This design was run with a modified .lib file in place of the original IHP SG13G2 PDK's. Gate delays, capacitances and power were changed (see the excerpt below), so these are not the results of the original IHP SG13G2. The PDK's .lef, .gds and wire RC files are unchanged.

[src/rtl/tilt_cursor_ctrl.sv]
`default_nettype none
// ============================================================================
// Module   : tilt_cursor_ctrl
// Purpose  : Turns averaged accelerometer tilt into Battleship grid cursor
//            moves. Each axis is box-averaged over 2^AVG_LOG2 samples and
//            passed through a symmetric deadzone. The result gives a step
//            direction per axis. A held direction auto-repeats every
//            REPEAT_AVGS averages. The cursor saturates at 0 and GRID_MAX.
// Ports    : i_clk        - system clock
//            i_rst        - synchronous reset, active-high
//            i_data_x/y   - signed 10-bit tilt samples
//            i_data_valid - one-cycle pulse, both axes valid
//            i_enable     - cursor movement enable (aiming phase)
//            o_cursor_x/y - registered cursor coordinates, 0..GRID_MAX
//            o_moved      - one-cycle pulse when a coordinate changed
// Revision : 1.0 - initial release
// ============================================================================
module tilt_cursor_ctrl #(
    parameter int AVG_LOG2    = 2,
    parameter int DEADZONE    = 64,
    parameter int REPEAT_AVGS = 50,
    parameter int GRID_MAX    = 9
) (
    input  logic       i_clk,
    input  logic       i_rst,
    input  logic [9:0] i_data_x,
    input  logic [9:0] i_data_y,
    input  logic       i_data_valid,
    input  logic       i_enable,
    output logic [3:0] o_cursor_x,
    output logic [3:0] o_cursor_y,
    output logic       o_moved
);

    // Accumulator has AVG_LOG2 guard bits, so a full window cannot overflow.
    localparam int c_ACC_W = 10 + AVG_LOG2;
    localparam int c_CNT_W = (AVG_LOG2 > 0) ? AVG_LOG2 : 1;
    localparam int c_REP_W = (REPEAT_AVGS > 1) ? $clog2(REPEAT_AVGS) : 1;

    localparam logic [c_CNT_W-1:0] c_CNT_LAST = c_CNT_W'((1 << AVG_LOG2) - 1);
    localparam logic [c_REP_W-1:0] c_REP_LAST = c_REP_W'(REPEAT_AVGS - 1);
    localparam logic signed [10:0] c_DZ_POS   = 11'(DEADZONE);
    localparam logic signed [10:0] c_DZ_NEG   = 11'(-DEADZONE);
    localparam logic [3:0]         c_GRID_MAX = 4'(GRID_MAX);

    localparam logic [0:0] S_NEUTRAL = 1'b0;
    localparam logic [0:0] S_HOLD    = 1'b1;

    // ------------------------------------------------------------------
    // Box averaging
    // ------------------------------------------------------------------
    logic signed [c_ACC_W-1:0] r_acc_x;
    logic signed [c_ACC_W-1:0] r_acc_y;
    logic        [c_CNT_W-1:0] r_cnt;
    logic signed [9:0]         r_avg_x;
    logic signed [9:0]         r_avg_y;
    logic                      r_avg_valid;

    logic signed [c_ACC_W-1:0] w_smp_x;
    logic signed [c_ACC_W-1:0] w_smp_y;
    logic signed [c_ACC_W-1:0] w_sum_x;
    logic signed [c_ACC_W-1:0] w_sum_y;

    // A size cast of a signed value sign-extends.
    assign w_smp_x = c_ACC_W'($signed(i_data_x));
    assign w_smp_y = c_ACC_W'($signed(i_data_y));
    assign w_sum_x = r_acc_x + w_smp_x;
    assign w_sum_y = r_acc_y + w_smp_y;

    always_ff @(posedge i_clk) begin
        if (i_rst) begin
            r_acc_x     <= '0;
            r_acc_y     <= '0;
            r_cnt       <= '0;
            r_avg_x     <= '0;
            r_avg_y     <= '0;
            r_avg_valid <= 1'b0;
        end else begin
            r_avg_valid <= 1'b0;
            if (i_data_valid) begin
                if (r_cnt == c_CNT_LAST) begin
                    // Arithmetic shift: the mean rounds toward -inf. The
                    // mean of 10-bit samples always fits in 10 bits.
                    r_avg_x     <= 10'(w_sum_x >>> AVG_LOG2);
                    r_avg_y     <= 10'(w_sum_y >>> AVG_LOG2);
                    r_avg_valid <= 1'b1;
                    r_acc_x     <= '0;
                    r_acc_y     <= '0;
                    r_cnt       <= '0;
                end else begin
                    r_acc_x <= w_sum_x;
                    r_acc_y <= w_sum_y;
                    r_cnt   <= r_cnt + c_CNT_W'(1);
                end
            end
        end
    end

    // ------------------------------------------------------------------
    // Deadzone direction decode. Direction is a {pos,neg} pair per axis.
    // The value at exactly +/-DEADZONE decodes as neutral.
    // ------------------------------------------------------------------
    logic signed [10:0] w_ax;
    logic signed [10:0] w_ay;
    logic               w_dx_pos;
    logic               w_dx_neg;
    logic               w_dy_pos;
    logic               w_dy_neg;
    logic [3:0]         w_dir;

    assign w_ax     = 11'(r_avg_x);
    assign w_ay     = 11'(r_avg_y);
    assign w_dx_pos = (w_ax > c_DZ_POS);
    assign w_dx_neg = (w_ax < c_DZ_NEG);
    assign w_dy_pos = (w_ay > c_DZ_POS);
    assign w_dy_neg = (w_ay < c_DZ_NEG);
    assign w_dir    = {w_dx_pos, w_dx_neg, w_dy_pos, w_dy_neg};

    // ------------------------------------------------------------------
    // Step / auto-repeat FSM
    // ------------------------------------------------------------------
    logic [0:0]         r_state;
    logic [c_REP_W-1:0] r_rep;
    logic [3:0]         r_last_dir;

    logic [0:0]         w_state_nxt;
    logic [c_REP_W-1:0] w_rep_nxt;
    logic [3:0]         w_last_nxt;
    logic               w_step;

    always_comb begin
        w_state_nxt = r_state;
        w_rep_nxt   = r_rep;
        w_last_nxt  = r_last_dir;
        w_step      = 1'b0;
        if (!i_enable) begin
            // Parked in NEUTRAL, so the first qualifying average after
            // enable rises steps immediately.
            w_state_nxt = S_NEUTRAL;
            w_rep_nxt   = '0;
        end else if (r_avg_valid) begin
            case (r_state)
                S_NEUTRAL: begin
                    if (w_dir != 4'b0000) begin
                        w_step      = 1'b1;
                        w_last_nxt  = w_dir;
                        w_rep_nxt   = '0;
                        w_state_nxt = S_HOLD;
                    end
                end
                S_HOLD: begin
                    if (w_dir == 4'b0000) begin
                        w_state_nxt = S_NEUTRAL;
                        w_rep_nxt   = '0;
                    end else if (w_dir != r_last_dir) begin
                        w_step     = 1'b1;
                        w_last_nxt = w_dir;
                        w_rep_nxt  = '0;
                    end else if (r_rep == c_REP_LAST) begin
                        w_step    = 1'b1;
                        w_rep_nxt = '0;
                    end else begin
                        w_rep_nxt = r_rep + c_REP_W'(1);
                    end
                end
                default: begin
                    w_state_nxt = S_NEUTRAL;
                    w_rep_nxt   = '0;
                end
            endcase
        end
    end

    // ------------------------------------------------------------------
    // Cursor update with independent per-axis saturation
    // ------------------------------------------------------------------
    logic [3:0] r_cx;
    logic [3:0] r_cy;
    logic       r_moved;
    logic [3:0] w_next_x;
    logic [3:0] w_next_y;

    always_comb begin
        w_next_x = r_cx;
        w_next_y = r_cy;
        if (w_dx_pos && (r_cx < c_GRID_MAX)) begin
            w_next_x = r_cx + 4'd1;
        end else if (w_dx_neg && (r_cx != 4'd0)) begin
            w_next_x = r_cx - 4'd1;
        end
        if (w_dy_pos && (r_cy < c_GRID_MAX)) begin
            w_next_y = r_cy + 4'd1;
        end else if (w_dy_neg && (r_cy != 4'd0)) begin
            w_next_y = r_cy - 4'd1;
        end
    end

    always_ff @(posedge i_clk) begin
        if (i_rst) begin
            r_state    <= S_NEUTRAL;
            r_rep      <= '0;
            r_last_dir <= '0;
            r_cx       <= '0;
            r_cy       <= '0;
            r_moved    <= 1'b0;
        end else begin
            r_state    <= w_state_nxt;
            r_rep      <= w_rep_nxt;
            r_last_dir <= w_last_nxt;
            // A step fully blocked by saturation produces no moved pulse.
            r_moved    <= w_step && ((w_next_x != r_cx) || (w_next_y != r_cy));
            if (w_step) begin
                r_cx <= w_next_x;
                r_cy <= w_next_y;
            end
        end
    end

    assign o_cursor_x = r_cx;
    assign o_cursor_y = r_cy;
    assign o_moved    = r_moved;

endmodule
`default_nettype wire

[config.mk]
export PLATFORM = ihp-sg13g2
export DESIGN_NAME = tilt_cursor_ctrl
export DESIGN_NICKNAME = d
export VERILOG_FILES = /design/src/rtl/tilt_cursor_ctrl.sv
export SDC_FILE = /design/constraint.sdc
export NUM_CORES = 1
export LEC_CHECK = 0
export ABC_AREA = 1
export BUFFER_PORTS_ARGS = -buffer_cell sg13g2_buf_4
export CAP_MARGIN = 10
export CORE_MARGIN = 22
export CORE_UTILIZATION = 54
export DETAILED_ROUTE_END_ITERATION = 10
export LIB_FILES = /design/modified/sg13g2_stdcell_typ_1p20V_25C.lib
export PLACE_DENSITY_LB_ADDON = 0.2
export SYNTH_ARGS = -nofsm -noshare
export SYNTH_HDL_FRONTEND = slang
export SYNTH_SLANG_ARGS = --single-unit
[constraint.sdc]
create_clock -name i_clk -period 1.27 [get_ports i_clk]
set_clock_uncertainty 0.05 [all_clocks]
set_input_delay 0.3175 -clock i_clk [delete_from_list [all_inputs] [get_ports i_clk]]
set_output_delay 0.3175 -clock i_clk [all_outputs]
set_load 0.01 [all_outputs]
[ihp-sg13g2_excerpts/config.mk]
# From ihp-sg13g2/config.mk (excerpt)
# The design's config.mk overrides what is set with ?=.
export DONT_USE_CELLS += \
sg13g2_lgcp_1 \
sg13g2_sighold \
sg13g2_slgcp_1 \
sg13g2_dfrbp_2
export IO_PLACER_V ?= Metal2
export IO_PLACER_H ?= Metal3
export CORE_MARGIN ?= 17.5
export PLACE_DENSITY ?= 0.65
export MIN_ROUTING_LAYER    ?= Metal2
export MAX_ROUTING_LAYER    ?= Metal5
[ihp-sg13g2_excerpts/tech.lef]
# From ihp-sg13g2/lef/sg13g2_tech.lef (excerpt)
LAYER Metal1
  TYPE ROUTING ;
  DIRECTION HORIZONTAL ;
  PITCH 0.42 ;
  WIDTH 0.16 ;
END Metal1
LAYER Metal2
  TYPE ROUTING ;
  DIRECTION VERTICAL ;
  PITCH 0.48 ;
  WIDTH 0.20 ;
END Metal2
LAYER Metal3
  TYPE ROUTING ;
  DIRECTION HORIZONTAL ;
  PITCH 0.42 ;
  WIDTH 0.20 ;
END Metal3
LAYER Metal4
  TYPE ROUTING ;
  DIRECTION VERTICAL ;
  PITCH 0.48 ;
  WIDTH 0.20 ;
END Metal4
LAYER Metal5
  TYPE ROUTING ;
  DIRECTION HORIZONTAL ;
  PITCH 0.42 ;
  WIDTH 0.20 ;
END Metal5
# From ihp-sg13g2/lef/sg13g2_stdcell.lef (excerpt)
SITE CoreSite
  CLASS CORE ;
  SIZE 0.48 BY 3.78 ;
END CoreSite
[ihp-sg13g2_excerpts/setRC.tcl]
# From ihp-sg13g2/setRC.tcl (excerpt)
# kohm/um and pF/um, for estimates until the routed wires are extracted.
set_layer_rc -layer Metal2 -resistance 2.53519E-03 -capacitance 1.69121E-04
set_layer_rc -layer Metal3 -resistance 1.54329E-03 -capacitance 1.82832E-04
set_layer_rc -layer Metal4 -resistance 6.31424E-04 -capacitance 1.66454E-04
set_layer_rc -layer Metal5 -resistance 6.84051E-04 -capacitance 8.57431E-05
set_wire_rc -signal -resistance 2.07259E-03 -capacitance 1.73072E-04
set_wire_rc -clock -resistance 2.48603E-03 -capacitance 1.44812E-04
[ihp-sg13g2_excerpts/modified/cells.lib]
/* modified .lib: these are not the original PDK's values */
/* An excerpt, not the whole library; the values are the modified ones that the flow read. Cells:
   for some kinds of gate, the type with the most instances after synthesis (run 1). It also covers
   part of the worst setup path after layout (run 1). Some of that path's arcs have their delay
   table, with only the index points near the path's slews and loads. Of an arc's conditions, only
   those that set its delay on the path are kept. The other tables are samples, cut to their first
   index points. Other cells, attributes and tables are omitted. */
/* /design/modified/sg13g2_stdcell_typ_1p20V_25C.lib (modified) */
library (sg13g2_stdcell_typ_1p20V_25C) {
  delay_model : table_lookup;
  capacitive_load_unit (1,pf);
  leakage_power_unit : "1pW";
  time_unit : "1ns";
  voltage_unit : "1V";
  nom_voltage : 1.2;
  power_lut_template (POWER_7x7ds1) {
    variable_1 : input_transition_time;
    variable_2 : total_output_net_capacitance;
  }
  lu_table_template (TIMING_DELAY_7x7ds1) {
    variable_1 : input_net_transition;
    variable_2 : total_output_net_capacitance;
  }
  power_lut_template (passive_POWER_7x1ds1) {
    variable_1 : input_transition_time;
  }
  cell (sg13g2_a21oi_1) {
    area : 9.072;
    cell_leakage_power : 105.319;
    pin (Y) {
      direction : "output";
      function : "!((A1*A2)+B1)";
      timing () {
        related_pin : "A1";
        timing_sense : negative_unate;
        timing_type : combinational;
        cell_rise (TIMING_DELAY_7x7ds1) {
          index_1 ("0.0186, 0.0966, 0.174");
          index_2 ("0.001, 0.0234");
          values ( \
            "0.050663, 0.192999", \
            "0.0784596, 0.228055", \
            "0.0936755, 0.257528" \
          );
        }
      }
    }
    pin (A1) {
      direction : "input";
      capacitance : 0.00343587;
      rise_capacitance : 0.00340395;
      fall_capacitance : 0.00346779;
    }
    pin (A2) {
      direction : "input";
      capacitance : 0.00347642;
      rise_capacitance : 0.00352923;
      fall_capacitance : 0.0034236;
    }
    pin (B1) {
      direction : "input";
      capacitance : 0.00328125;
      rise_capacitance : 0.00336163;
      fall_capacitance : 0.00320088;
    }
  }
  cell (sg13g2_and3_1) {
    area : 12.7008;
    cell_leakage_power : 230.259;
    pin (X) {
      direction : "output";
      function : "(A*B*C)";
      timing () {
        related_pin : "A";
        timing_sense : positive_unate;
        timing_type : combinational;
        cell_rise (TIMING_DELAY_7x7ds1) {
          index_1 ("0.0186, 0.0966, 0.174");
          index_2 ("0.001, 0.0234, 0.039");
          values ( \
            "0.0674253, 0.124131, 0.157103", \
            "0.091275, 0.148363, 0.181552", \
            "0.108637, 0.166877, 0.200081" \
          );
        }
      }
    }
    pin (A) {
      direction : "input";
      capacitance : 0.00311894;
      rise_capacitance : 0.00311018;
      fall_capacitance : 0.00312768;
    }
    pin (B) {
      direction : "input";
      capacitance : 0.00309272;
      rise_capacitance : 0.00314453;
      fall_capacitance : 0.00304092;
    }
    pin (C) {
      direction : "input";
      capacitance : 0.00310265;
      rise_capacitance : 0.00316923;
      fall_capacitance : 0.00303607;
    }
  }
  cell (sg13g2_buf_1) {
    area : 7.2576;
    cell_leakage_power : 98.1821;
    pin (X) {
      direction : "output";
      function : "A";
    }
    pin (A) {
      direction : "input";
      capacitance : 0.00289714;
      rise_capacitance : 0.00293469;
      fall_capacitance : 0.00285958;
    }
  }
  cell (sg13g2_buf_8) {
    area : 23.5872;
    pin (X) {
      direction : "output";
      function : "A";
      timing () {
        related_pin : "A";
        timing_sense : positive_unate;
        timing_type : combinational;
        cell_rise (TIMING_DELAY_7x7ds1) {
          index_1 ("0.0966, 0.174");
          index_2 ("0.001, 0.1872");
          values ( \
            "0.105857, 0.189495", \
            "0.133652, 0.219509" \
          );
        }
      }
    }
    pin (A) {
      direction : "input";
      capacitance : 0.0109642;
      rise_capacitance : 0.0111473;
      fall_capacitance : 0.0107811;
    }
  }
  cell (sg13g2_dfrbpq_1) {
    area : 48.9888;
    cell_leakage_power : 740.248;
    pin (Q) {
      direction : "output";
      function : "IQ";
    }
    pin (CLK) {
      direction : "input";
      capacitance : 0.00326822;
      rise_capacitance : 0.00350383;
      fall_capacitance : 0.00299334;
      internal_power () {
        rise_power (passive_POWER_7x1ds1) {
          index_1 ("0.0186, 0.0966, 0.174");
          values ( \
            "0.0114887, 0.0110869, 0.0111144" \
          );
        }
      }
    }
    pin (D) {
      direction : "input";
      capacitance : 0.00167515;
      rise_capacitance : 0.00166325;
      fall_capacitance : 0.00168707;
    }
    pin (RESET_B) {
      direction : "input";
      capacitance : 0.00600226;
      rise_capacitance : 0.00601398;
      fall_capacitance : 0.00599249;
    }
    ff (IQ,IQN) {
      clear : "RESET_B'";
      clocked_on : "CLK";
      next_state : "D";
    }
  }
  cell (sg13g2_dfrbpq_2) {
    area : 50.8032;
    pin (Q) {
      direction : "output";
      function : "IQ";
      timing () {
        related_pin : "CLK";
        timing_sense : non_unate;
        timing_type : rising_edge;
        cell_fall (TIMING_DELAY_7x7ds1) {
          index_1 ("0.0186, 0.0966");
          index_2 ("0.001, 0.0468");
          values ( \
            "0.123429, 0.169585", \
            "0.151236, 0.197339" \
          );
        }
      }
    }
    pin (CLK) {
      direction : "input";
      capacitance : 0.00327929;
      rise_capacitance : 0.0035153;
      fall_capacitance : 0.00300394;
    }
    pin (D) {
      direction : "input";
      capacitance : 0.00167947;
      rise_capacitance : 0.00166773;
      fall_capacitance : 0.00169122;
    }
    pin (RESET_B) {
      direction : "input";
      capacitance : 0.00605425;
      rise_capacitance : 0.00606647;
      fall_capacitance : 0.00604407;
    }
    ff (IQ,IQN) {
      clear : "RESET_B'";
      clocked_on : "CLK";
      next_state : "D";
    }
  }
  cell (sg13g2_inv_1) {
    area : 5.4432;
    cell_leakage_power : 98.285;
    pin (Y) {
      direction : "output";
      function : "!(A)";
    }
    pin (A) {
      direction : "input";
      capacitance : 0.00352696;
      rise_capacitance : 0.00359062;
      fall_capacitance : 0.00346332;
    }
  }
  cell (sg13g2_inv_8) {
    area : 18.144;
    pin (Y) {
      direction : "output";
      function : "!(A)";
      timing () {
        related_pin : "A";
        timing_sense : negative_unate;
        timing_type : combinational;
        cell_fall (TIMING_DELAY_7x7ds1) {
          index_1 ("0.0186, 0.0966, 0.174");
          index_2 ("0.001, 0.1872, 0.312");
          values ( \
            "0.0119528, 0.0542358, 0.0803595", \
            "0.0233136, 0.0884145, 0.116939", \
            "0.0290398, 0.113874, 0.147416" \
          );
        }
      }
    }
    pin (A) {
      direction : "input";
      capacitance : 0.0276144;
      rise_capacitance : 0.0281081;
      fall_capacitance : 0.0271206;
    }
  }
  cell (sg13g2_nand2_1) {
    area : 7.2576;
    cell_leakage_power : 86.9328;
    pin (Y) {
      direction : "output";
      function : "!(A*B)";
      internal_power () {
        related_pin : "B";
        rise_power (POWER_7x7ds1) {
          index_1 ("0.0186, 0.0966, 0.174");
          index_2 ("0.001, 0.0234, 0.039");
          values ( \
            "0.00170715, 0.00183627, 0.00181467", \
            "0.00157364, 0.00171714, 0.00172169", \
            "0.00167546, 0.00166317, 0.00169565" \
          );
        }
      }
    }
    pin (A) {
      direction : "input";
      capacitance : 0.00285707;
      rise_capacitance : 0.00289836;
      fall_capacitance : 0.00281578;
    }
    pin (B) {
      direction : "input";
      capacitance : 0.00294834;
      rise_capacitance : 0.00306507;
      fall_capacitance : 0.0028316;
    }
  }
  cell (sg13g2_nand3_1) {
    area : 9.072;
    pin (Y) {
      direction : "output";
      function : "!(A*B*C)";
      timing () {
        related_pin : "A";
        timing_sense : negative_unate;
        timing_type : combinational;
        cell_fall (TIMING_DELAY_7x7ds1) {
          index_1 ("0.0186, 0.0966");
          index_2 ("0.001, 0.0234");
          values ( \
            "0.0377795, 0.155009", \
            "0.0597017, 0.18669" \
          );
        }
      }
      timing () {
        related_pin : "B";
        timing_sense : negative_unate;
        timing_type : combinational;
        cell_fall (TIMING_DELAY_7x7ds1) {
          index_1 ("0.0186, 0.0966, 0.174");
          index_2 ("0.001, 0.0234");
          values ( \
            "0.0458507, 0.162233", \
            "0.0681988, 0.191836", \
            "0.0829357, 0.218965" \
          );
        }
      }
    }
    pin (A) {
      direction : "input";
      capacitance : 0.00285097;
      rise_capacitance : 0.00288658;
      fall_capacitance : 0.00281536;
    }
    pin (B) {
      direction : "input";
      capacitance : 0.0029794;
      rise_capacitance : 0.00308376;
      fall_capacitance : 0.00287503;
    }
    pin (C) {
      direction : "input";
      capacitance : 0.00294938;
      rise_capacitance : 0.00306925;
      fall_capacitance : 0.00282951;
    }
  }
  cell (sg13g2_nor2_1) {
    area : 7.2576;
    cell_leakage_power : 106.142;
    pin (Y) {
      direction : "output";
      function : "!(A+B)";
      timing () {
        related_pin : "A";
        timing_sense : negative_unate;
        timing_type : combinational;
        cell_rise (TIMING_DELAY_7x7ds1) {
          index_1 ("0.0186, 0.0966, 0.174");
          index_2 ("0.001, 0.0234, 0.039");
          values ( \
            "0.0364947, 0.150438, 0.228546", \
            "0.0570812, 0.177515, 0.255885", \
            "0.0682672, 0.201141, 0.280511" \
          );
        }
      }
    }
    pin (A) {
      direction : "input";
      capacitance : 0.00297987;
      rise_capacitance : 0.00295194;
      fall_capacitance : 0.0030078;
    }
    pin (B) {
      direction : "input";
      capacitance : 0.00286068;
      rise_capacitance : 0.00293291;
      fall_capacitance : 0.00278843;
    }
  }
  cell (sg13g2_o21ai_1) {
    area : 9.072;
    cell_leakage_power : 130.439;
    pin (Y) {
      direction : "output";
      function : "!((A1+A2)*B1)";
      timing () {
        related_pin : "A2";
        timing_sense : negative_unate;
        timing_type : combinational;
        cell_rise (TIMING_DELAY_7x7ds1) {
          index_1 ("0.0966, 0.174");
          index_2 ("0.001, 0.0234");
          values ( \
            "0.0738338, 0.211673", \
            "0.0911753, 0.240908" \
          );
        }
      }
      internal_power () {
        related_pin : "B1";
        rise_power (POWER_7x7ds1) {
          index_1 ("0.0186, 0.0966");
          index_2 ("0.001, 0.0234, 0.039");
          values ( \
            "0.001519, 0.00197964, 0.0019728", \
            "0.00138144, 0.00176794, 0.00180289" \
          );
        }
      }
    }
    pin (A1) {
      direction : "input";
      capacitance : 0.00350641;
      rise_capacitance : 0.00360275;
      fall_capacitance : 0.00341008;
    }
    pin (A2) {
      direction : "input";
      capacitance : 0.00347422;
      rise_capacitance : 0.00366864;
      fall_capacitance : 0.00327981;
    }
    pin (B1) {
      direction : "input";
      capacitance : 0.00333802;
      rise_capacitance : 0.0034316;
      fall_capacitance : 0.00324443;
    }
  }
  cell (sg13g2_or2_1) {
    area : 9.072;
    cell_leakage_power : 170.045;
    pin (X) {
      direction : "output";
      function : "(A+B)";
      timing () {
        related_pin : "A";
        timing_sense : positive_unate;
        timing_type : combinational;
        cell_rise (TIMING_DELAY_7x7ds1) {
          index_1 ("0.0186, 0.0966, 0.174");
          index_2 ("0.001, 0.0234, 0.039");
          values ( \
            "0.0580577, 0.126011, 0.170747", \
            "0.0963363, 0.164829, 0.209619", \
            "0.121022, 0.19041, 0.235158" \
          );
        }
      }
    }
    pin (A) {
      direction : "input";
      capacitance : 0.00241938;
      rise_capacitance : 0.00241011;
      fall_capacitance : 0.00242863;
    }
    pin (B) {
      direction : "input";
      capacitance : 0.00225118;
      rise_capacitance : 0.00230198;
      fall_capacitance : 0.00220036;
    }
  }
  cell (sg13g2_tiehi) {
    area : 7.2576;
    cell_leakage_power : 92.3251;
    pin (L_HI) {
      direction : "output";
      function : "1";
    }
  }
  cell (sg13g2_xnor2_1) {
    area : 14.5152;
    pin (Y) {
      direction : "output";
      function : "!(A^B)";
      timing () {
        related_pin : "B";
        timing_sense : positive_unate;
        timing_type : combinational;
        when : "A";
        cell_rise (TIMING_DELAY_7x7ds1) {
          index_1 ("0.0186, 0.0966, 0.174");
          index_2 ("0.001, 0.0234, 0.039");
          values ( \
            "0.0571804, 0.113313, 0.149271", \
            "0.084278, 0.141676, 0.177969", \
            "0.10221, 0.160359, 0.196826" \
          );
        }
      }
    }
    pin (A) {
      direction : "input";
      capacitance : 0.00618397;
      rise_capacitance : 0.00622048;
      fall_capacitance : 0.00614746;
    }
    pin (B) {
      direction : "input";
      capacitance : 0.00559714;
      rise_capacitance : 0.00562057;
      fall_capacitance : 0.00557371;
    }
  }
  cell (sg13g2_xor2_1) {
    area : 14.5152;
    cell_leakage_power : 142.309;
    pin (X) {
      direction : "output";
      function : "(A^B)";
    }
    pin (A) {
      direction : "input";
      capacitance : 0.0063198;
      rise_capacitance : 0.00639502;
      fall_capacitance : 0.00624457;
    }
    pin (B) {
      direction : "input";
      capacitance : 0.00564917;
      rise_capacitance : 0.00573845;
      fall_capacitance : 0.0055599;
    }
  }
}
# results with the modified .lib
-- Word-level counts from Yosys, hierarchy flattened
Cells that the tools add are included.
- register bits: 67
- input bits: 24
- word-level logic and storage cells: 78
- add/subtract/negate cells: 8
- order comparisons: 6
- equal/unequal tests: 8
- mux-type cells: 26
- bitwise operators: 3
- reduce and logical (&&, ||, !) cells: 15
- operator list (cell ; number):
    4-bit two-way mux ; 7
    12-bit by 10-bit adder with 12-bit output ; 2
    12-bit two-way mux ; 2
    6-bit two-way mux ; 4
    10-bit by 8-bit greater-than comparator with 1-bit output (second input constant) ; 2
    10-bit by 7-bit less-than comparator with 1-bit output (second input constant) ; 2
    4-bit inequality test ; 3
    6-bit one-hot mux with 2 select lines ; 1
    4-bit nonzero test ; 3
    4-bit by 1-bit adder with 4-bit output (second input constant) ; 2
    4-bit less-than comparator (second input constant) ; 2
    1-bit two-way mux ; 8
    4-bit one-hot mux with 2 select lines ; 1
    4-bit by 1-bit subtractor with 4-bit output (second input constant) ; 2
    6-bit by 1-bit adder with 6-bit output (second input constant) ; 1
    6-bit == test (second input constant) ; 1
    1-bit logical AND ; 5
    5-bit AND reduction ; 1
    4-bit zero test ; 1
    2-bit inequality test (second input constant) ; 2
    1-bit one-hot mux with 2 select lines ; 2
    2-bit AND reduction ; 2
    2-bit OR reduction ; 2
    1-bit NOT ; 3
    other kinds (5) ; 5

-- Longest topological paths before layout
Gate-level depths: netlist (run 1).
- depth after elaboration: 8
- depth in mapped cells: 20
- depth with buffers taken out: 20

-- Worst setup path after synthesis (run 1)
Ideal clock, no wire load.
- path kind: input to register
- from: in i_data_x[0]
- to: reg r_acc_x[11]
- arrival: 1.233 ns
- required time: 1.136 ns
- slack: -0.097 ns
- stages on the path: 20
- cells stage by stage: nand2_2 > o21ai_1 > nand2_1 > nand2_1 > nand2_1 > nand2_2 > nand2_1 > nand2_2 > nand2_2 > nand3_1 > nand3_1 > nand2_2 > nand2_2 > nand2b_1 > nand3_1 > nand2_1 > nand2_1 > nand2_1 > nand2_1 > inv_1
- word-level cells in the longest chain between the ends: 2
- RTL lines (what ; RTL line ; RTL):
    from (decl) ; 26 ; input logic [9:0] i_data_x,
    12-bit by 10-bit adder with 12-bit output ; 67 ; assign w_sum_x = r_acc_x + w_smp_x;
    12-bit two-way mux ; 81 ; if (r_cnt == c_CNT_LAST) begin
    to (signal assigned) ; 91 ; r_acc_x <= w_sum_x;
    to (decl) ; 52 ; logic signed [c_ACC_W-1:0] r_acc_x;
Every way passes these cells.
A chain may end at the register's enable or synchronous reset.

-- Worst setup path after layout (run 1)
- from: reg r_avg_y[4]
- to: reg r_cy[0] (netlist: o_cursor_y[0])
- word-level cells in the longest chain between the ends: 7
- elaborated cells on any way between the ends: 15
- those cells by class: 2 x order compare; 1 x eq/ne; 8 x mux; 4 x reduce/logical
- RTL lines (what ; RTL line ; RTL):
    from (decl) ; 56 ; logic signed [9:0] r_avg_y;
    from (signal assigned) ; 85 ; r_avg_y <= 10'(w_sum_y >>> AVG_LOG2);
    10-bit by 7-bit less-than comparator with 1-bit output or 10-bit by 8-bit greater-than comparator with 1-bit output (tied branches) ; 116, 115 ;
    4-bit inequality test ; 155 ; end else if (w_dir != r_last_dir) begin
    1-bit two-way mux ; 155 ;
    1-bit two-way mux ; 152 ; if (w_dir == 4'b0000) begin
    1-bit one-hot mux with 2 select lines ; 142 ; case (r_state)
    1-bit two-way mux ; 141 ; end else if (r_avg_valid) begin
    1-bit two-way mux ; 136 ; if (!i_enable) begin
    to (signal assigned) ; 214 ; r_cy <= w_next_y;
    to (decl) ; 178 ; logic [3:0] r_cy;
Several ways; a longest one is shown, not always the timed one.

-- Cells and area after synthesis (run 1), for the excerpt's cell types
- instances and area (cell type ; number ; area (µm²)):
    nand2_1 ; 114 ; 827.4
    inv_1 ; 83 ; 451.8
    dfrbpq_1 ; 67 ; 3282.2
    o21ai_1 ; 51 ; 462.7
    nand3_1 ; 30 ; 272.2
    nor2_1 ; 29 ; 210.5
    xor2_1 ; 22 ; 319.3
    a21oi_1 ; 15 ; 136.1
    xnor2_1 ; 14 ; 203.2
    buf_1 ; 7 ; 50.8
    or2_1 ; 3 ; 27.2
    and3_1 ; 1 ; 12.7
    tiehi ; 1 ; 7.3
    other types (15) ; 84 ; 843.2
    total ; 521 ; 7106.5

-- Cell delays on the worst setup path of the routed design (run 1)
Extracted parasitics: loads include the wires, and delays are computed at the effective capacitance, not at the whole load.
- path kind: register to register
- clock arrival at the launching flip-flop: 0.4208 ns
- arc by arc (cell type ; pins ; transitions ; wire delay to the input (ns) ; input transition (ns) ; fanout ; output load (pF) ; cell delay (ns) ; output arrival (ns)):
    dfrbpq_2 ; CLK -> Q ; rise -> fall ; 0.0000 ; 0.0416 ; 1 ; 0.0104 ; 0.1411 ; 0.5618
    inv_2 ; A -> Y ; fall -> rise ; 0.0002 ; 0.0219 ; 2 ; 0.0089 ; 0.0226 ; 0.5846
    nand4_1 ; D -> Y ; rise -> fall ; 0.0001 ; 0.0189 ; 1 ; 0.0072 ; 0.1134 ; 0.6981
    o21ai_1 ; A2 -> Y ; fall -> rise ; 0.0001 ; 0.0966 ; 1 ; 0.0036 ; 0.0899 ; 0.7881
    nand3_1 ; A -> Y ; rise -> fall ; 0.0000 ; 0.0685 ; 1 ; 0.0060 ; 0.0793 ; 0.8674
    nand2_2 ; A -> Y ; fall -> rise ; 0.0000 ; 0.0672 ; 3 ; 0.0204 ; 0.0568 ; 0.9243
    xnor2_1 ; B -> Y ; rise -> rise ; 0.0005 ; 0.0496 ; 1 ; 0.0043 ; 0.0763 ; 1.0010
    nand4_1 ; A -> Y ; rise -> fall ; 0.0000 ; 0.0592 ; 2 ; 0.0087 ; 0.1149 ; 1.1159
    o21ai_1 ; A2 -> Y ; fall -> rise ; 0.0001 ; 0.1122 ; 2 ; 0.0159 ; 0.1706 ; 1.2866
    buf_8 ; A -> X ; rise -> rise ; 0.0001 ; 0.1606 ; 8 ; 0.0665 ; 0.1580 ; 1.4447
    inv_8 ; A -> Y ; rise -> fall ; 0.0023 ; 0.0563 ; 7 ; 0.0512 ; 0.0316 ; 1.4786
    nand3_1 ; A -> Y ; fall -> rise ; 0.0002 ; 0.0234 ; 1 ; 0.0049 ; 0.0330 ; 1.5118
    nand3_1 ; B -> Y ; rise -> fall ; 0.0000 ; 0.0414 ; 1 ; 0.0052 ; 0.0747 ; 1.5865
    inv_1 ; A -> Y ; fall -> rise ; 0.0000 ; 0.0715 ; 1 ; 0.0018 ; 0.0274 ; 1.6140
- arrival: 1.6140 ns
- required time: 1.5611 ns
- slack: -0.0529 ns

# results with the modified .lib
==> results of run 1 <==
-- cell usage in the layout, fill, tap and decap left out --
| cell type | instances |
|---|---|
| inv_1 | 94 |
| nand2_1 | 94 |
| tiehi | 67 |
| buf_1 | 66 |
| dfrbpq_1 | 62 |
| o21ai_1 | 51 |
| buf_4 | 35 |
| nand2_2 | 33 |
| nand3_1 | 30 |
| nor2_1 | 26 |
| xor2_1 | 22 |
| nand2b_1 | 21 |
| buf_8 | 19 |
| nor3_1 | 17 |
| xnor2_1 | 14 |
| a22oi_1 | 14 |
| a21oi_1 | 12 |
| nor2_2 | 6 |
| buf_2 | 5 |
| dfrbpq_2 | 5 |
| inv_2 | 4 |
| or2_1 | 3 |
| a21oi_2 | 3 |
| nor2b_1 | 3 |
| nand4_1 | 2 |
| and2_1 | 1 |
| nor4_2 | 1 |
| and3_1 | 1 |
| nand3b_1 | 1 |
| a21o_1 | 1 |
| inv_8 | 1 |
-- worst min-delay path: cells and delay by family --
kind	cells	cell delay, ns
compound gates	1	0.06
buf+inv	2	0.11
simple gates	1	0.03
-- synth_stat cells, drive strengths merged (11+ instances only) --
cell / n / area, sq um
nand2: 127 / 969
inv: 86 / 477
dfrbpq: 67 / 3280
o21ai: 51 / 463
nor2: 32 / 243
nand3: 30 / 272
xor2: 22 / 319
nand2b: 21 / 191
nor3: 17 / 154
a21oi: 15 / 136
a22oi: 14 / 152
xnor2: 14 / 203
buf: 11 / 92.5
-- worst min-delay path by stage --
| stage | endpoint | slack [ns] | from |
|---|---|---|---|
| 6_report | r_acc_y[9] | 0.07 | i_data_valid |
| 2_1_floorplan | r_avg_y[5] | 0.15 | r_avg_y[5] |
| 3_5_place_dp | r_avg_x[3] | 0.17 | r_avg_x[3] |
| 5_1_grt | r_acc_y[9] | 0.06 | i_data_valid |
| 4_1_cts | r_acc_y[9] | 0.06 | i_data_valid |
| 3_3_place_gp | r_avg_y[5] | 0.16 | r_avg_y[5] |
-- routing by layer --
metal / global-route usage, % / part of all wire, %
Metal3: 10.4 / 40
Metal5: 0 / 0
Metal2: 19.1 / 56
Metal4: 0.0179 / 3.8
-- final cells by class --
type / instances / area, sq um / share of cell area, %
clock inverters: 13 / 70.8 / 0.772
clock buffers: 17 / 392 / 4.28
multi-input cells: 356 / 3350 / 36.5
flip-flops and latches: 67 / 3290 / 35.9
inverters: 86 / 488 / 5.33
tie cells: 67 / 486 / 5.31
repair buffers: 108 / 1090 / 11.9
-- through the flow --
step           cell area, sq um  cells
2_1_floorplan              7630    587
4_1_cts                    9050    707
5_1_grt                    9160    714
6_report                   9160    714
3_3_place_gp               8470    663
3_5_place_dp               8470    663
-- flip-flops by register name, summed over array words and instances (netlist names) --
| signal | flops |
|---|---|
| r_state | 1 |
| o_cursor_y | 4 |
| r_last_dir | 4 |
| r_rep | 6 |
| r_acc_y | 12 |
| r_avg_y | 10 |
| r_acc_x | 12 |
| r_cnt | 2 |
| o_cursor_x | 4 |
| o_moved | 1 |
| r_avg_x | 10 |
| r_avg_valid | 1 |
-- timing repair --
action	CTS	global route
setup buffers	14	10
pin swaps	6	15
endpoints found under the setup margin	13	38
hold endpoints to repair	0	0
resized for setup	4	20
hold buffers	0	0
-- kinds of logic (layout without fill, tap and decap cells) --
| logic type | count (synthesis) | after routing | share of synthesized area (%) |
|---|---|---|---|
| flops | 67 | 67 | 46.2 |
| xor+xnor | 36 | 36 | 7.35 |
| buf+inv | 97 | 224 | 8.02 |
| simple gates | 239 | 239 | 27.6 |
| compound gates | 81 | 81 | 10.7 |
| other cells | 1 | 67 | 0.102 |
-- power breakdown --
part / internal, uW / total, uW / switching, uW
sequential: 3090 / 3140 / 46.8
clock: 1020 / 1750 / 727
combinational: 260 / 637 / 377
==> impl_metrics.csv, run 1 <==
group,metric,value,unit
detailed_routing,vias,3664,
sta,tightest_slew,0.256,ns
clocking,clock_sinks,67,
detailed_routing,dr.first_iter.drc_count,183,
worst_setup_path,crit_path_start,"r_avg_y[4]",
sta,hold_viol_final,0,
pwr,cellPowerDensity,603,nW/um^2
global_route,grt_pass1_wl,21300,um
synthesis,yosysWarnings,1,
synthesis,yosysUniqueCellTypes,28,
synthesis,ys.flop_type,"dfrbpq_1",
pwr,leakagePower,0.409,uW
synthesis,ys_ff_latch,67,
detailed_routing,wl_per_cell,17.9,um
worst_setup_path,crit_type,"reg -> reg",
sta,tns,-0.454,ns
worst_setup_path,endpoint,"o_cursor_y[0]",
place,io_buffer_count,32,
detailed_routing,drc,0,
layout,area_delta_synth_final,29.0,%
worst_setup_path,cp.depth,13,
floorplanning,core_area,13000,sq um
detailed_routing,detail-route-antenna-nets,0,
worst_setup_path,cp-end-kind,"flip-flop",
job,max_cap_violations,0,
layout,final_core_util,70.7,%
global_route,grt_pass1_vias,3677,
global_route,overflow,0,
synthesis,synth-seq-area-share,46.2,%
sta,fmax,756,MHz
worst_setup_path,cp_max_fo,8,
sta,setup_viol,14,
clocking,cts_buffer_depth,2,
floorplanning,start_util,54.9,%
layout,antenna_cells,0,
floorplanning,taps,0,
worst_setup_path,r2r_end,"o_cursor_y[0]",
worst_setup_path,critPathMaxStageDelay,0.17,ns
clocking,cts_root_buf,"buf_4",
synthesis,syn_area,7110,sq um
sta,drv_fanout,1,
worst_setup_path,cp_slowest_cell,"o21ai_1",
floorplanning,io_pins,33,
worst_setup_path,rrSetupSlack,-0.05,ns
detailed_routing,wl_metal2,7140,um
clocking,htreeDepth,4,
sta,min_period,1.32,ns
sta,postLayoutSetupSlackWorst,-0.0529,ns
worst_setup_path,cp_cell_sequence,"inv_2, nand4_1, o21ai_1, nand3_1, nand2_2, xnor2_1, nand4_1, o21ai_1, buf_8, inv_8, nand3_1, nand3_1, inv_1",
detailed_routing,metal4_length,485,um
hold_path,min_path_cells,4,
worst_setup_path,start_kind,"flip-flop",
sta,fin_crit_sh,104,%
place,gp_congestion,0.489,
pwr,peakVddDrop,0.00923,V
worst_setup_path,critPathRequiredTime,1.56,ns
global_route,grtUsageTotal,7.11,%
layout,fillers,643,
global_route,antenna_found_initial,0,
worst_setup_path,crit_buf_inv,4,
worst_setup_path,crit_top_cell,"nand3_1",
place,post-place-ws,-0.268,ns
clocking,clk_latency,0.42,ns
worst_setup_path,reg2reg_depth,13,
status,violations,"max-fanout violations, negative setup slack",
status,outcome,"complete, but fails checks",
place,hpwl,9840,um
synthesis,syn_inst,521,
detailed_routing,routed_via_density,5.13,
sta,relSlewSlack,89.8,%
layout,fin_nets,727,
sta,slew_violations,0,
worst_setup_path,worstPathArrival,1.61,ns
detailed_routing,wl_metal3,5140,um
global_route,grt_max_degree,17,
floorplanning,die_x,159,um
detailed_routing,drt_pass1_iterations,4,
clocking,cts.reportedPaths.clkPinSlew,0.04,ns
floorplanning,die_y,159,um
clocking,cts_buffers,17,
floorplanning,die-area,25200,sq um
sta,rsz0062_at_grt,"true",
worst_setup_path,reg2reg_from,"r_avg_y[4]",
floorplanning,rows,30,
hold_path,hold_path.class,"in -> reg",
clocking,cts_tree,"built",
worst_setup_path,crit_family,"simple AND/OR/NAND/NOR gates",
sta,hold_ws,0.0698,ns
pwr,power,5520,uW
detailed_routing,wl,12800,um
synthesis,synth_area_per_cell,13.6,sq um
layout,drive_above_1_share,15.7,%
Power figures use the tool's default switching activity.
==> run 2: changes to the inputs <==
ABC_AREA = default   (was 1)
CORE_UTILIZATION = 55   (was 54)
# results with the modified .lib
==> impl_metrics.csv, run 2 <==
group,metric,value,unit
sta,min_period,1.64,ns
detailed_routing,detail-route-antenna-nets,0,
global_route,antenna_found_initial,0,
synthesis,netlist_top_cells_count,"93 x nor2_1, 67 x dfrbpq_1, 51 x o21ai_1, 50 x nand2_1, 42 x inv_1",
sta,fin_crit_sh,129,%
worst_setup_path,start_kind,"flip-flop",
global_route,grt_pass1_wl,28200,um
detailed_routing,vias,4868,
clocking,cts_buffer_depth,2,
status,violations,"max-fanout violations, negative setup slack",
layout,fillers,694,
place,dp_cells,794,
sta,tightest_slew,0.262,ns
clocking,cts_tree,"built",
synthesis,yosysTopAreaCell,"dfrbpq_1",
worst_setup_path,critPathRequiredTime,1.55,ns
layout,final_core_util,73.3,%
synthesis,ys_ff_latch,67,
global_route,grtUsageTotal,8.41,%
pwr,power_frac_seq,55.2,%
detailed_routing,wl_metal3,6160,um
synthesis,yosys.area.top_type_share,39.0,%
pwr,p_comb_share,15.5,%
floorplanning,taps,0,
clocking,cts.reportedPaths.clkPinSlew,0.04,ns
synthesis,syn_area,8420,sq um
layout,antenna_cells,0,
worst_setup_path,cp_max_fo,6,
clocking,clk_latency,0.42,ns
floorplanning,die-area,28100,sq um
clocking,ctsHoldBuffers,0,
status,outcome,"complete, but fails checks",
place,hpwl,13200,um
hold_path,hold_path.class,"in -> reg",
sta,postLayoutSetupSlackWorst,-0.371,ns
floorplanning,core_area,14900,sq um
floorplanning,io_pins,33,
layout,final_cell_mix,"116 x buf_1, 79 x nor2_1, 67 x tiehi, 61 x dfrbpq_1, 55 x inv_1",
pwr,p_int,4560,uW
sta,slew_violations,0,
detailed_routing,dr.first_iter.drc_count,383,
sta,hold_ws,0.0889,ns
place,io_buffer_count,32,
detailed_routing,metal4_length,1120,um
global_route,overflow,0,
floorplanning,die_y,168,um
sta,setup_viol,44,
detailed_routing,wl_metal2,9820,um
pwr,leakagePower,0.441,uW
sta,rsz0062_at_grt,"true",
pwr,p_switching,1370,uW
worst_setup_path,worstPathArrival,1.92,ns
clocking,cts_root_buf,"buf_4",
layout,area_delta_synth_final,29.8,%
synthesis,synth-seq-area-share,39.0,%
sta,hold_viol_final,0,
clocking,htreeDepth,4,
sta,relSlewSlack,89.6,%
synthesis,synth_area_per_cell,14.0,sq um
floorplanning,start_util,56.4,%
synthesis,yosysUniqueCellTypes,36,
layout,fin_nets,859,
synthesis,ys.flop_type,"dfrbpq_1",
global_route,grt_max_degree,17,
layout,drive_above_1_share,16.9,%
worst_setup_path,cp-end-kind,"flip-flop",
pwr,cellPowerDensity,542,nW/um^2
worst_setup_path,crit_type,"reg -> reg",
detailed_routing,drt_pass1_iterations,5,
synthesis,syn_inst,603,
detailed_routing,drc,0,
detailed_routing,wl,17100,um
layout,top_regs,"r_acc_x: 12 flops, r_acc_y: 12 flops",
clocking,clock_sinks,67,
clocking,cts_buffers,17,
global_route,grt_pass1_vias,4668,
floorplanning,die_x,168,um
synthesis,yosysWarnings,1,
layout,final_common_cell,"buf_1",
synthesis,yosysMostFrequentCell,"nor2_1",
synthesis,synth_area_leaders,"dfrbpq_1 39%, nor2_1 8.0%, xnor2_1 5.5%, o21ai_1 5.5%, nand2_1 4.3%",
detailed_routing,routed_via_density,5.75,
pwr,peakVddDrop,0.00634,V
layout,final_cells,846,
pwr,switching_share,23.1,%
job,max_cap_violations,0,
detailed_routing,wl_per_cell,20.2,um
place,gp_congestion,0.507,
sta,drv_fanout,1,
floorplanning,rows,32,
sta,tns,-12.68,ns
pwr,clock_power_share,29.3,%
sta,fmax,610,MHz
## run 2: cell types whose count changed after synthesis, moves of 9 or more
cell / delta
nor2_1: +64
inv_1: -41
nand2b_1: -9
a21oi_1: +23
a22oi_1: +16
nand4_1: +13
a21o_1: +9
xnor2_1: +18
nand2_2: -13
nand2_1: -64
and2_1: +9
buf_1: +13
## run 2: final cells by class
| type | instances | area [sq um] | share of cell area (%) |
|---|---|---|---|
| Multi-Input combinational cell | 464 | 4810 | 44.0 |
| Timing Repair Buffer | 176 | 1650 | 15.1 |
| Clock buffer | 17 | 392 | 3.58 |
| Inverter | 42 | 229 | 2.09 |
| Clock inverter | 13 | 70.8 | 0.647 |
| Sequential cell | 67 | 3290 | 30.1 |
| Tie cell | 67 | 486 | 4.45 |
## run 2: power by group through the flow
stage	registers, uW	logic (uW)	clock network, uW
6_report	3270	918	1740
3_5_place_dp	3310	837	0
2_1_floorplan	3270	612	0
3_3_place_gp	3300	798	0
5_1_grt	3290	1020	1880
4_1_cts	3270	878	1780
## run 2: final timing paths
check	slack (ns)	end	start	cells past startpoint
worst min-delay path	0.09	r_acc_x[0]	i_data_x[0]	4
worst max-delay path	-0.37	o_cursor_y[1]	r_avg_x[5]	12
worst max register to register	-0.37	o_cursor_y[1]	r_avg_x[5]	12
worst min register to register	0.19	r_avg_y[6]	r_avg_y[6]	2
## run 2: layer usage
| metal | global-route usage [%] | vias up | part of all wire (%) |
|---|---|---|---|
| Metal1 | - | 2550 | - |
| Metal2 | 24.1 | 2086 | 57 |
| Metal3 | 10.9 | 228 | 36 |
| Metal4 | 0.289 | 4 | 6.5 |
| Metal5 | 0 | - | 0.082 |
## run 2: kinds of logic (layout without fill, tap and decap cells)
family / count (synthesis) / after routing / share of synthesized area [%]
AO/OA/AOI/OAI: 139 / 139 / 16.7
other: 1 / 67 / 0.0862
buffers and inverters: 71 / 248 / 6.34
XOR/XNOR: 46 / 46 / 7.93
multiplexers: 6 / 6 / 1.34
flip-flops: 67 / 67 / 39.0
AND/OR/NAND/NOR: 273 / 273 / 28.6
## run 2: through the flow
| stage | total power (uW) | cell area, sq um | setup slack, ns |
|---|---|---|---|
| after floorplan | 3890 | 9030 | -0.448 |
| after global placement | 4090 | 10100 | -0.535 |
| after detailed placement | 4140 | 10100 | -0.575 |
| after CTS | 5930 | 10800 | -0.323 |
| after global routing | 6190 | 10900 | -0.463 |
| final | 5930 | 10900 | -0.371 |
## run 2: what timing repair did
| action | 4_1_cts | 5_1_grt |
|---|---|---|
| setup endpoints to repair | 43 | 52 |
| setup buffers | 15 | 12 |
| gates resized for setup | 19 | 28 |
| pin swaps | 38 | 50 |
## run 2: critical path: stages (launching register included)
cell and delay [ns]:
dfrbpq_2 0.14, or4_1 0.22, o21ai_1 0.15, nand3b_1 0.10, a221oi_1 0.21, buf_2 0.16
nor3_2 0.04, o21ai_1 0.05, buf_4 0.18, buf_1 0.10, nor2_2 0.03, xnor2_1 0.07
nor2_1 0.04
==> run 3: changes to the inputs <==
PLACE_DENSITY = 0.78   (was default)
PLACE_DENSITY_LB_ADDON = default   (was 0.2)
# results with the modified .lib
==> impl_metrics.csv, run 3 (synthesized netlist as in run 2, its figures left out) <==
group,metric,value,unit
status,outcome,"complete, but fails checks",
status,violations,"max-fanout violations, negative setup slack",
hold_path,hold_start,"i_enable",
worst_setup_path,reg2reg_depth,11,
layout,fin_nets,855,
sta,relSlewSlack,89.7,%
detailed_routing,drc,0,
place,hpwl,13000,um
worst_setup_path,reg2reg_from,"r_avg_y[0]",
detailed_routing,wl_metal3,6190,um
sta,rsz0062_at_grt,"true",
layout,final_cell_mix,"114 x buf_1, 81 x nor2_1, 67 x tiehi, 62 x dfrbpq_1, 55 x inv_1",
worst_setup_path,cp_max_fo,6,
clocking,ctsHoldBuffers,0,
worst_setup_path,cp-end-kind,"flip-flop",
detailed_routing,vias,4872,
pwr,power,5930,uW
job,max_cap_violations,0,
floorplanning,die_y,168,um
global_route,grt_max_degree,17,
layout,area_delta_synth_final,29.3,%
detailed_routing,dr.first_iter.drc_count,314,
layout,antenna_cells,0,
worst_setup_path,start_kind,"flip-flop",
detailed_routing,metal4_length,1210,um
pwr,peakVddDrop,0.0117,V
global_route,grt_pass1_vias,4569,
detailed_routing,wl,17000,um
detailed_routing,detail-route-antenna-nets,0,
place,io_buffer_count,32,
clocking,cts_buffer_depth,2,
layout,top_regs,"r_acc_x: 12 flops, r_acc_y: 12 flops",
sta,fmax,606,MHz
sta,postLayoutSetupSlackWorst,-0.381,ns
worst_setup_path,rrSetupSlack,-0.38,ns
detailed_routing,wl_per_cell,20.2,um
layout,final_core_util,72.9,%
detailed_routing,wl_metal2,9590,um
detailed_routing,drt_pass1_iterations,5,
floorplanning,die-area,28100,sq um
clocking,htreeDepth,4,
layout,fillers,700,
floorplanning,die_x,168,um
floorplanning,taps,0,
worst_setup_path,cp_cell_sequence,"or4_1, o21ai_1, a21oi_2, xor2_1, or4_1, o21ai_1, buf_2, buf_1, nor2_1, xnor2_1, nor2_1",
worst_setup_path,r2r_end,"o_cursor_y[0]",
sta,fin_crit_sh,130,%
global_route,overflow,0,
clocking,clock_sinks,67,
worst_setup_path,critPathMaxStageDelay,0.24,ns
place,gp_congestion,0.493,
sta,tightest_slew,0.259,ns
clocking,cts_buffers,17,
global_route,grtUsageTotal,8.34,%
worst_setup_path,critPathRequiredTime,1.55,ns
sta,min_period,1.65,ns
worst_setup_path,worstPathArrival,1.94,ns
layout,drive_above_1_share,16.4,%
pwr,leakagePower,0.440,uW
clocking,clk_latency,0.42,ns
hold_path,hold_path.class,"in -> reg",
floorplanning,rows,32,
detailed_routing,routed_via_density,5.79,
global_route,antenna_found_initial,0,
worst_setup_path,crit_type,"reg -> reg",
floorplanning,core_area,14900,sq um
place,dp_cells,793,
layout,final_common_cell,"buf_1",
sta,slew_violations,0,
floorplanning,start_util,56.4,%
sta,drv_fanout,1,
global_route,grt_pass1_wl,28000,um
clocking,cts_root_buf,"buf_4",
clocking,cts_tree,"built",
layout,final_cells,842,
clocking,cts.reportedPaths.clkPinSlew,0.04,ns
floorplanning,io_pins,33,
hold_path,min_path_cells,4,
sta,tns,-11.50,ns
sta,setup_viol,45,
hold_path,holdPathEnd,"r_state",
pwr,cellPowerDensity,545,nW/um^2
worst_setup_path,cp_slowest_cell,"or4_1",
sta,hold_viol_final,0,
run 3: critical path: cells and delay by family (launching register included):
kind	cells	cell delay [ns]
AO/OA/AOI/OAI	3	0.36
XOR/XNOR	2	0.19
buffers and inverters	2	0.27
flip-flops	1	0.14
AND/OR/NAND/NOR	4	0.55
run 3: how the worst max path moves through the flow:
stage | from | endpoint | slack (ns) | cells past startpoint
after floorplan | i_data_y[4] | r_acc_y[11] | -0.45 | 11
after global placement | i_data_y[1] | r_acc_y[10] | -0.52 | 11
after detailed placement | i_data_y[1] | r_acc_y[10] | -0.56 | 11
after CTS | r_avg_x[5] | o_cursor_y[1] | -0.35 | 12
after global routing | r_acc_y[1] | r_avg_y[7] | -0.47 | 11
final | r_avg_y[0] | o_cursor_y[0] | -0.38 | 11
run 3: per-stage QoR:
stage | instance area [sq um] | hold slack, ns | setup slack, ns
2_1_floorplan | 9030 | 0.148 | -0.448
3_3_place_gp | 10100 | 0.167 | -0.523
5_1_grt | 10900 | 0.0934 | -0.467
4_1_cts | 10800 | 0.0784 | -0.347
3_5_place_dp | 10100 | 0.173 | -0.556
6_report | 10900 | 0.0988 | -0.381
run 3: metal layers:
metal | GRT usage, % | vias to the layer above | share of wire [%]
Metal2 | 24.3 | 2116 | 56
Metal3 | 10.6 | 217 | 36
Metal4 | 0.241 | 0 | 7.1
Metal5 | 0 | - | 0
Metal1 | - | 2539 | -
run 3: report_power, final:
group	internal (uW)	switching, uW
combinational	374	534
sequential	3160	110
clock	1020	726
total	4560	1370
run 3: timing repair:
action                     4_1_cts  5_1_grt
setup buffers                   14       12
cloned                           0        0
resized for setup               22       23
pin swaps                       39       37
setup endpoints to repair       45       54
run 3: cell type report:
| class | count | area [sq um] | area share [%] |
|---|---|---|---|
| inverters | 42 | 229 | 2.10 |
| clock inverters | 13 | 70.8 | 0.650 |
| tie cells | 67 | 486 | 4.47 |
| flip-flops and latches | 67 | 3290 | 30.2 |
| multi-input cells | 464 | 4800 | 44.1 |
| repair buffers | 172 | 1610 | 14.8 |
| clock buffers | 17 | 392 | 3.60 |
